`config.mk`:
```
export PLATFORM = asap7
export DESIGN_NAME = bitwise_logic_unit
export DESIGN_NICKNAME = d
export VERILOG_FILES = /design/src/rtl/bitwise_logic_unit.sv
export SDC_FILE = /design/constraint.sdc
export NUM_CORES = 1
export LEC_CHECK = 0
export BUFFER_PORTS_ARGS = -buffer_cell BUFx4_ASAP7_75t_R
export CAP_MARGIN = 20
export CORE_MARGIN = 1.2
export CORE_UTILIZATION = 55
export CORNER = TC
export CTS_CLUSTER_DIAMETER = 20
export DETAILED_ROUTE_END_ITERATION = 10
export GPL_ROUTABILITY_DRIVEN = 0
export PLACE_DENSITY = 0.91
export SLEW_MARGIN = 20
export SYNTH_ARGS = -nofsm -noshare
export SYNTH_HDL_FRONTEND = slang
export SYNTH_SLANG_ARGS = --single-unit
export TNS_END_PERCENT = 30
```
`constraint.sdc`:
```
# times in ps, capacitances in fF
create_clock -name clk -period 590 [get_ports clk]
set_input_delay 29.5 -clock clk [delete_from_list [all_inputs] [get_ports clk]]
set_output_delay 29.5 -clock clk [all_outputs]
set_load 2 [all_outputs]
```
`src/rtl/bitwise_logic_unit.sv`:
```
// rtl/bitwise_logic_unit.sv - registered bitwise AND/OR/XOR/NOR unit with accumulator and valid/ready handshake
// Optional macro: LOGIC_ZERO_FLAG_EN adds a registered zero flag on port zero.
module bitwise_logic_unit #(
  parameter int WIDTH = 5,
  parameter int CNT_W = 8
) (
  input  logic             clk,
  input  logic             reset,
  input  logic             in_valid,
  output logic             in_ready,
  input  logic [WIDTH-1:0] a,
  input  logic [WIDTH-1:0] b,
  input  logic [1:0]       op,
  input  logic             acc_mode,
  input  logic             acc_clr,
  output logic             out_valid,
  input  logic             out_ready,
  output logic [WIDTH-1:0] out,
  output logic [CNT_W-1:0] txn_cnt
`ifdef LOGIC_ZERO_FLAG_EN
  ,
  output logic             zero
`endif
);

  localparam logic [1:0] OP_AND = 2'b00;
  localparam logic [1:0] OP_OR  = 2'b01;
  localparam logic [1:0] OP_XOR = 2'b10;

  logic [WIDTH-1:0] r_out;
  logic [WIDTH-1:0] r_acc;
  logic [CNT_W-1:0] r_cnt;
  logic             r_valid;
  logic             w_accept;
  logic             w_deliver;
  logic [WIDTH-1:0] w_src;
  logic [WIDTH-1:0] w_result;

  // Handshake: a stalled result blocks input; a delivering result frees the slot in the same cycle
  always_comb begin
    in_ready  = !r_valid || out_ready;
    w_accept  = in_valid && in_ready;
    w_deliver = r_valid && out_ready;
  end

  // Operand select and bitwise operation; a clear arriving with an accumulate op reads as zero
  always_comb begin
    w_src = b;
    if (acc_mode) begin
      w_src = acc_clr ? '0 : r_acc;
    end
    case (op)
      OP_AND:  w_result = a & w_src;
      OP_OR:   w_result = a | w_src;
      OP_XOR:  w_result = a ^ w_src;
      default: w_result = ~(a | w_src);
    endcase
  end

  // Result register, valid flag and delivery counter
  always_ff @(posedge clk) begin
    if (reset) begin
      r_out   <= '0;
      r_valid <= 1'b0;
      r_cnt   <= '0;
    end else begin
      if (w_accept) begin
        r_out   <= w_result;
        r_valid <= 1'b1;
      end else if (w_deliver) begin
        r_valid <= 1'b0;
      end
      if (w_deliver) begin
        r_cnt <= r_cnt + 1'b1;
      end
    end
  end

  // Accumulator: an accepted accumulate op takes the result, which beats a simultaneous clear
  always_ff @(posedge clk) begin
    if (reset) begin
      r_acc <= '0;
    end else if (w_accept && acc_mode) begin
      r_acc <= w_result;
    end else if (acc_clr) begin
      r_acc <= '0;
    end
  end

`ifdef LOGIC_ZERO_FLAG_EN
  logic r_zero;

  // Zero flag tracks the result register
  always_ff @(posedge clk) begin
    if (reset) begin
      r_zero <= 1'b1;
    end else if (w_accept) begin
      r_zero <= (w_result == '0);
    end
  end

  assign zero = r_zero;
`endif

  assign out_valid = r_valid;
  assign out       = r_out;
  assign txn_cnt   = r_cnt;

endmodule

```
; After elaboration in Yosys (flattened, before gate mapping)
; Index checks and enable logic that the tools add are counted.
; Widths: inputs -> output; s select.
[word_totals]
wordCells = 24
out_inout_bits = 15
regBits = 19
[op_classes]
bitwise = 4
n_eq_ne = 2
n_mux = 6
n_addsub = 1
n_reduce_logical = 7
[ops]
columns = cell, n
row1 = $mux 5, 3
row2 = $pmux 5 s3, 1
row3 = $add 8x1->8 const B, 1
row4 = $and 5x5->5, 1
row5 = $not 5->5, 1
row6 = $or 5x5->5, 1
row7 = $xor 5x5->5, 1
row8 = $logic_and 1x1->1, 3
row9 = $eq 2x1->1 const B, 1
row10 = $eq 2x2->1 const B, 1
row11 = $logic_not 2->1, 1
row12 = $mux 1, 2
row13 = $reduce_bool 2->1, 1
row14 = $logic_not 1->1, 1
row15 = $logic_or 1x1->1, 1

; Logic depth before layout (Yosys ltp)
; Gate-level depths: netlist of run 1.
[depth]
ltp_word = 6
ltp_mapped = 7
ltp_nobuf = 5

; Worst setup path after synthesis of run 1
; No wires, ideal clock.
[synth_timing]
path_kind = flip-flop to flip-flop
from = register r_cnt[1] (netlist: txn_cnt[1])
to = register r_cnt[7] (netlist: txn_cnt[7])
arrival_time_ps = 214.4
path_stages_with_launch = 5
slack_ps = 360.6
synth_period_minus_slack_ps = 229.4
t_required_ps = 575.0
cell_sequence = DFFHQNx1 -> OR5x1 -> OR5x1 -> XNOR2x1 -> AND2x4
[synth_between]
elab_chain_cells = 1
[synth_lines]
columns = item, line
row1 = from (decl), 32  ; logic [CNT_W-1:0] r_cnt;
row2 = from (signal assigned), 74  ; r_cnt <= r_cnt + 1'b1;
row3 = $add 8x1->8, 74
; Every way passes these cells.
; A chain may end at the register's enable or synchronous reset.

; Worst setup path in the final report of run 1
; Ends and elaborated chain as after synthesis.

==> results.md, run 1 <==
Run status:
- The run finished with clean final reports.

Route:
- After detailed routing, the average wire length per cell comes to 1.47 µm.
- The via density per instance is 6.18.
- Summed over all layers, the routed wires come to 295 µm.
- The post-detailed-route count of antenna-violating nets is 0.
- The count of vias placed by the detailed router is 1242.
- The first TritonRoute pass finished after 2 iterations.
- The violation count after the first detailed-route iteration is 6.
- The number of DRC violations after detailed routing is 0.

STA:
- Headroom to the max-slew limit came out at 72.9%.
- Setup repair after global routing left no endpoint under its margin.
- The post-route worst hold slack is 5.83 ps.
- Summed over all failing endpoints, the final setup total negative slack is 0 ps.
- The shortest period the worst path allows is 244 ps.
- The upper clock frequency limit is 4.11 GHz.
- Setup violations remaining at the end of the flow were counted as 0.
- The hold violation count in the final report is 0.
- The measured slew at the worst slew-check pin is 86.6 ps.
- The number of pins with negative max-slew slack in the final report is 0.
- The clock skew is 3.46 ps.
- The worst path uses 41.3% of the clock period.

Yosys:
- The share of synthesized area in the top cell type comes to 33.7%.
- The cell with the most instances after synthesis is DFFHQNx1_ASAP7_75t_R.
- When the netlist entered floorplanning its net count stood at 151.
- The cell area after technology mapping is 16.5 µm².
- After synthesis, the netlist uses 27 different library cells.
- After synthesis, flip-flops and latches occupy 33.7% of the total area.
- The count of synthesis-stage warnings from yosys is 1.
- Counting every instance in the synthesized netlist gives 133.
- The dominant synthesized flop cell is DFFHQNx1_ASAP7_75t_R.
- The commonest cells after synthesis are DFFHQNx1_ASAP7_75t_R (19), INVx1_ASAP7_75t_R (17), NOR2x1_ASAP7_75t_R (11), OR3x1_ASAP7_75t_R (10).
- The cell accounting for the most synthesized area is DFFHQNx1_ASAP7_75t_R.
- The async set-or-reset flop fraction in the synthesized netlist is 0%.
- The post-synthesis area per instance is 0.124 µm².
- Ranked by total cell area, the synthesized netlist is headed by DFFHQNx1_ASAP7_75t_R (34%), OA211x2_ASAP7_75t_R (6.4%), NOR2x1_ASAP7_75t_R (5.8%), OR3x1_ASAP7_75t_R (5.3%), OR2x2_ASAP7_75t_R (4.8%).
- Synthesis inferred 19 register bits.

Clock tree:
- CTS built an H-tree with a depth of 1.
- The clock passes through at most 2 buffers.
- The number of instances resized during post-cts repair is 0.
- The number of buffers added by the clock tree synthesis step is 3.
- The clock drives 19 sinks.
- TritonCTS built the clock tree.
- At the later pin of the worst-skew pair, clock insertion delay measures 45 ps.
- After clock tree synthesis, the setup repair step added 0 buffers.
- Clock-pin slew was measured on the worst setup and hold paths at 31 ps.
- Clock tree synthesis selected as its root buffer the cell BUFx2_ASAP7_75t_R.
- Buffers inserted to repair hold after CTS numbered 0.

Cells and area:
- From synthesis to final layout, the design area changed by 25.2%.
- The number of nets at the end of the flow is 182.
- The multi-input combinational cells in the finished layout cover a total of 9.48 µm².
- The finished cells cover 20.6 µm².
- The post-route netlist has 41.7% of its cells at a drive strength greater than 1.
- The sequential cells in the finished layout cover a total of 5.54 µm².
- The final-layout fill cell count is 146.
- The diode insertion count for antenna repair is 0.

Global routing:
- The largest net degree at the start of global routing is 16.
- The via count of the first global-routing pass came to 1248.
- The global-route congestion overflow total is 0.
- The first-pass GRT wire length is 503 µm.
- Global routing used 6.26% of the available tracks.

Power:
- Dividing total power by cell area gives a power density of 3830 nW/µm².
- The worst-case IR drop observed on VDD is 2110 µV.
- The total internal power is 0.0579 mW.
- In this run the power spent charging and discharging nets is 0.0210 mW.
- Summed over all cells, the static leakage comes to 18.4 nW.
- In this run switching power makes up 26.6% of total power.
- The clock share of power is 22.9%.
- The part of the total power dissipated in combinational logic is 25.4%.
- Sequential cells account for 51.7% of the total power.

Floorplan:
- The floorplan die area is 61.9 µm².
- For this configuration, the core starts out at a cell density of 59.4%.
- The placeable core region is 27.7 µm².
- The I/O pin total is 33.
- The floorplan step set the die height to 7.87 µm.
- Row generation in the floorplan step produced 19 rows.
- The width of the die is 7.87 µm.

Run:
- The tool flagged a number of max-cap violations equal to 0.

Placement:
- The instance area after placement is 20.3 µm².
- During placement, the flow inserted port buffers numbering 32.
- Summed over all nets, the half-perimeter wirelength after detailed placement is 248 µm.

Critical path:
- Data on the critical path is required at its endpoint by 625 ps.
- The worst setup path is launched from a register.
- The critical setup path kind is reg -> reg.
- The worst setup path is captured at a register.
- The arrival time of data at the critical path endpoint is 278 ps.
- The biggest fanout along the worst timing path is 5.
- The register-to-register setup slack is 346 ps.

Min path:
- The worst hold-check path type is in -> reg.
## per-stage QoR
| step | instances | util (%) | worst slack [ps] | total power, mW |
|---|---|---|---|---|
| detailed placement | 197 | 73.3 | 348 | 0.0626 |
| CTS | 201 | 74.4 | 346 | 0.0794 |
| global route | 201 | 74.4 | 338 | 0.0816 |
| floorplan | 133 | - | 361 | 0.0562 |
| finish | 201 | 74.4 | 346 | 0.0790 |
| global placement | 197 | 73.3 | 355 | 0.0622 |
## final cells by class
class | instances | share of cell area [%]
Sequential cell | 19 | 26.9
Multi-Input combinational cell | 88 | 46.0
Tap cell | 38 | 5.38
Inverter | 20 | 4.46
Clock buffer | 4 | 1.42
Timing Repair Buffer | 32 | 15.9
## metal layers
metal	wire, µm	up-vias	share of wire (%)	GRT usage, %
M7	0	-	0	0
M6	0	0	0	0
M5	14	0	4.7	2.90
M4	24	16	8.1	2.34
M3	146	66	49	13.1
M2	111	643	38	12.2
M1	-	517	-	-
## registers in the layout, summed over array words and instances, names as in the netlist
signal and count:
r_acc 5, txn_cnt 8, out_valid 1, out 5
## power by group through the flow
stage / Sequential [mW] / Combinational, mW / Clock (mW)
after CTS: 0.0409 / 0.0201 / 0.0184
after floorplan: 0.0424 / 0.0137 / 0
after global placement: 0.0425 / 0.0197 / 0
final: 0.0409 / 0.0201 / 0.0181
after global routing: 0.0409 / 0.0210 / 0.0196
after detailed placement: 0.0425 / 0.0201 / 0
## path summary, 6_finish.rpt
kind | cells after the start | startpoint | endpoint
worst max-delay path | 4 | txn_cnt[1]$_SDFFE_PP0P_ | txn_cnt[7]$_SDFFE_PP0P_
worst min-delay path | 2 | reset | out_valid$_SDFFE_PP0P_
worst max register to register | 4 | txn_cnt[1]$_SDFFE_PP0P_ | txn_cnt[7]$_SDFFE_PP0P_
worst min register to register | 1 | txn_cnt[5]$_SDFFE_PP0P_ | txn_cnt[5]$_SDFFE_PP0P_
## worst max-delay path, cell delays in order (launching register included)
cell and delay, ps:
DFFHQNx1_ASAP7_75t_R 68, OR5x1_ASAP7_75t_R 65, OR5x1_ASAP7_75t_R 60, XNOR2x1_ASAP7_75t_R 18
AND2x4_ASAP7_75t_R 21
## cell usage in the layout (no fill, tap or decap)
cell,n
AND2x2_ASAP7_75t_R,1
AND2x4_ASAP7_75t_R,1
AND3x1_ASAP7_75t_R,6
AO21x1_ASAP7_75t_R,6
AO22x1_ASAP7_75t_R,5
AO32x1_ASAP7_75t_R,4
AOI21x1_ASAP7_75t_R,5
BUFx2_ASAP7_75t_R,4
BUFx4_ASAP7_75t_R,32
DFFHQNx1_ASAP7_75t_R,19
INVx1_ASAP7_75t_R,17
INVx2_ASAP7_75t_R,3
NAND2x1_ASAP7_75t_R,4
NAND2x2_ASAP7_75t_R,1
NOR2x1_ASAP7_75t_R,11
OA211x2_ASAP7_75t_R,9
OA21x2_ASAP7_75t_R,2
OA31x2_ASAP7_75t_R,3
OAI21x1_ASAP7_75t_R,4
OR2x2_ASAP7_75t_R,9
OR3x1_ASAP7_75t_R,10
OR4x1_ASAP7_75t_R,1
OR5x1_ASAP7_75t_R,2
XNOR2x1_ASAP7_75t_R,1
XNOR2x2_ASAP7_75t_R,1
XOR2x2_ASAP7_75t_R,2
## cell families (layout without fill, tap and decap cells)
family | after synthesis | after routing | share of synthesized area, %
simple gates | 46 | 46 | 25.6
xor+xnor | 4 | 4 | 3.99
buf+inv | 26 | 56 | 8.77
flops | 19 | 19 | 33.7
compound gates | 38 | 38 | 28.0
Power figures use the tool's default switching activity.
==> run 2: changes to the inputs <==
--- a/config.mk
+++ b/config.mk
@@ -8,12 +8,12 @@
 export BUFFER_PORTS_ARGS = -buffer_cell BUFx4_ASAP7_75t_R
 export CAP_MARGIN = 20
 export CORE_MARGIN = 1.2
-export CORE_UTILIZATION = 55
+export CORE_UTILIZATION = 53
 export CORNER = TC
 export CTS_CLUSTER_DIAMETER = 20
 export DETAILED_ROUTE_END_ITERATION = 10
 export GPL_ROUTABILITY_DRIVEN = 0
-export PLACE_DENSITY = 0.91
+export PLACE_DENSITY = 0.88
 export SLEW_MARGIN = 20
 export SYNTH_ARGS = -nofsm -noshare
 export SYNTH_HDL_FRONTEND = slang
==> constraint.sdc (replaced) <==
# times in ps, capacitances in fF
create_clock -name clk -period 240 [get_ports clk]
set_input_delay 12 -clock clk [delete_from_list [all_inputs] [get_ports clk]]
set_output_delay 12 -clock clk [all_outputs]
set_load 2 [all_outputs]
==> run 2 against run 1 <==
- setup slack worse by 340 ps
- sequential share of layout area down 0.81 points
- combinational power grew to 2.5 times the previous value
- highest routed layer unchanged
- count of clock-buffer cells in the layout stayed put
- clock skew down 0.24 ps
- maximum frequency rose by 4.9%
- first-iteration DRC count increased to 6.0 times the previous value
- utilization fell by 2.9 points
- clock power is 140% higher
- die area is 2.6% higher
==> results.md, run 2 (same netlist as run 1, synthesis figures left out) <==
Clock tree:
- The count of H-tree levels built during CTS is 1.
- The cell sitting at the root of the clock tree is a BUFx2_ASAP7_75t_R.
- TritonCTS built the clock tree.
- In this run, CTS created clock tree buffers numbering 3.
- The number of instances resized during post-cts repair is 0.
- Counting along the longest clock path gives a buffer depth of 2.
- The sink count of the clock tree is 19.
- The clock-pin slew on the worst setup and hold paths is 30 ps.
- For the worst-skew pair, the clock arrives at the later sink with an insertion delay of 45 ps.

Critical path:
- The worst setup path is of the reg -> reg kind.
- The worst register-to-register path begins at out_valid$_SDFFE_PP0P_.
- In this run the worst setup path begins at out_valid$_SDFFE_PP0P_.
- The arrival time of data at the critical path endpoint is 267 ps.
- The register-to-register setup slack is 8 ps.
- In this run the critical register-to-register path is captured at txn_cnt[7]$_SDFFE_PP0P_.
- The most critical setup path has its endpoint at txn_cnt[7]$_SDFFE_PP0P_.
- Along the worst path, the maximum fanout reaches 5.
- The kind of start point of the critical path is a register.
- The worst setup path is captured at a register.
- Data on the critical path is required at its endpoint by 275 ps.
- The cell count of the worst reg-to-reg path is 4.

Floorplan:
- Pin placement for this block handled 33 I/O pins.
- After floorplanning, the core was sized to cover 29.7 µm².
- The initialized floorplan defines 20 standard-cell rows.
- The die extent in y is 7.97 µm.
- In this run the horizontal extent of the chip is 7.97 µm.
- The floorplan die area is 63.6 µm².
- The effective utilization at floorplan is 55.3%.

Power:
- IR analysis of the VDD net gives a maximum drop of 5080 µV.
- The power per cell area is 9200 nW/µm².
- The cell leakage power is 19.4 nW.

STA:
- The relative slew slack is 85.9%.
- At the pin with the least slew margin, the transition time is 45.0 ps.
- On the final layout, the worst clock skew is 3.22 ps.
- The number of pins with negative max-slew slack in the final report was 0.
- The total negative slack is 0 ps.
- After layout, the minimum clock period comes to 232 ps.
- The portion of the clock cycle consumed by the worst path in the final layout is 96.8%.
- The final setup violation count is 0.
- Setup repair after global routing left no endpoint under its margin.
- The post-route worst hold slack is 7.60 ps.
- The upper clock frequency limit is 4.31 GHz.
- The hold violation count in the final report is 0.

Cells and area:
- The core utilization of the finished layout is 71.4%.
- Leaving out fill and tap cells, the most frequent cell in the layout is BUFx4_ASAP7_75t_R.
- The register with the most flip-flops in the layout has 8 of them.
- Leaving out fill and tap cells, the most frequent cells in the layout are BUFx4_ASAP7_75t_R (32), DFFHQNx1_ASAP7_75t_R (19), INVx1_ASAP7_75t_R (17).
- The number of antenna diodes in the final layout is 0.
- The post-route netlist has 44.1% of its cells at a drive strength greater than 1.
- In the final design database the tool counted 189 nets.
- Compared with the post-synthesis result, the final layout area differs by 29.1%.
- The number of standard cells in the final layout excluding fillers is 210.

Run:
- The tool flagged a number of max-cap violations equal to 0.

Min path:
- The worst hold-check path type is in -> reg.

Route:
- For this block, the via count after detailed routing is 1250.
- The pre-antenna-repair detailed-routing pass consisted of 2 iterations.
- The via density per instance is 5.95.
- The final wirelength is 306 µm.
- The post-detailed-route count of antenna-violating nets is 0.
- The first routing iteration left 36 violations.
- The wire length the detailed router placed on M2 is 106 µm.
- The routed design uses 30 µm of M4 wire.
- The average detailed-routed wire length per instance is 1.46 µm.
- The routed wire length on M3 is 154 µm.
- For this run, design rule violations remaining after detail routing come to 0.

Global routing:
- Summed over all layers, the global routing overflow is 0.
- The via count of the first global-routing pass is 1264.
- The largest net degree at the start of global routing is 16.
- The global router's overall resource usage is 6.53%.
- The first global-routing pass estimated 528 µm of wire.

Placement:
- The number of placed instances, taps included is 203.
- The count of buffers from port buffering is 32.
- After legalization and detailed placement, the total HPWL measured 261 µm.

Run status:
- The run finished with clean final reports.
## run 2: cell count changes in the layout (fill, tap and decap cells not counted), sizes merged
cell / previous run / this run
BUF: 36 / 43
## run 2: per-stage QoR
| step | power, mW | setup WS [ps] | area [µm²] |
|---|---|---|---|
| 2_1_floorplan | 0.138 | 10.6 | 16.5 |
| 3_3_place_gp | 0.153 | 15.0 | 20.7 |
| 3_5_place_dp | 0.155 | 11.6 | 20.7 |
| 4_1_cts | 0.197 | 6.40 | 21.2 |
| 5_1_grt | 0.202 | 0.765 | 21.2 |
| 6_report | 0.196 | 7.72 | 21.2 |
## run 2: worst min path at each step
| stage | from | endpoint | slack [ps] | cells after the start |
|---|---|---|---|---|
| floorplan | in_valid | out_valid$_SDFFE_PP0P_ | 17 | 2 |
| global placement | reset | out_valid$_SDFFE_PP0P_ | 41 | 2 |
| detailed placement | reset | out_valid$_SDFFE_PP0P_ | 41 | 2 |
| CTS | in_valid | out[4]$_SDFFE_PP0P_ | 6 | 3 |
| global route | in_valid | out[4]$_SDFFE_PP0P_ | 5 | 3 |
| finish | in_valid | out[4]$_SDFFE_PP0P_ | 8 | 3 |
## run 2: area by class of cell
class,count,area (µm²)
timing repair buffer,39,3.85
clock buffer,4,0.292
inverter,20,0.919
fill,173,8.50
tap,40,1.17
sequential,19,5.54
multi-input combinational,88,9.48
## run 2: report_power, final
group | internal (mW) | switching [mW] | total [mW] | leakage, nW
Combinational | 0.0283 | 0.0228 | 0.0511 | 14.9
Sequential | 0.0984 | 0.00210 | 0.100 | 4.22
Clock | 0.0170 | 0.0270 | 0.0440 | 0.273
Total | 0.144 | 0.0519 | 0.196 | 19.4
## run 2: per-layer routing
layer	global-route usage, %	part of all wire, %	vias up
M1	-	-	532
M2	12.2	35	646
M3	14.4	50	60
M4	2.37	9.8	12
M5	2.71	4.9	0
M6	0	0	0
M7	0	0	-
## run 2: worst max-delay path, cell delays in order, from the launching register on
cell	delay (ps)
DFFHQNx1_ASAP7_75t_R	64
OR5x1_ASAP7_75t_R	60
OR5x1_ASAP7_75t_R	60
XNOR2x1_ASAP7_75t_R	17
AND2x4_ASAP7_75t_R	20
## run 2: what timing repair did
action | 4_1_cts | 5_1_grt
setup buffers | 0 | 1
hold buffers | 2 | 0
endpoints found under the hold margin | 1 | 0
setup endpoints to repair | 0 | 1
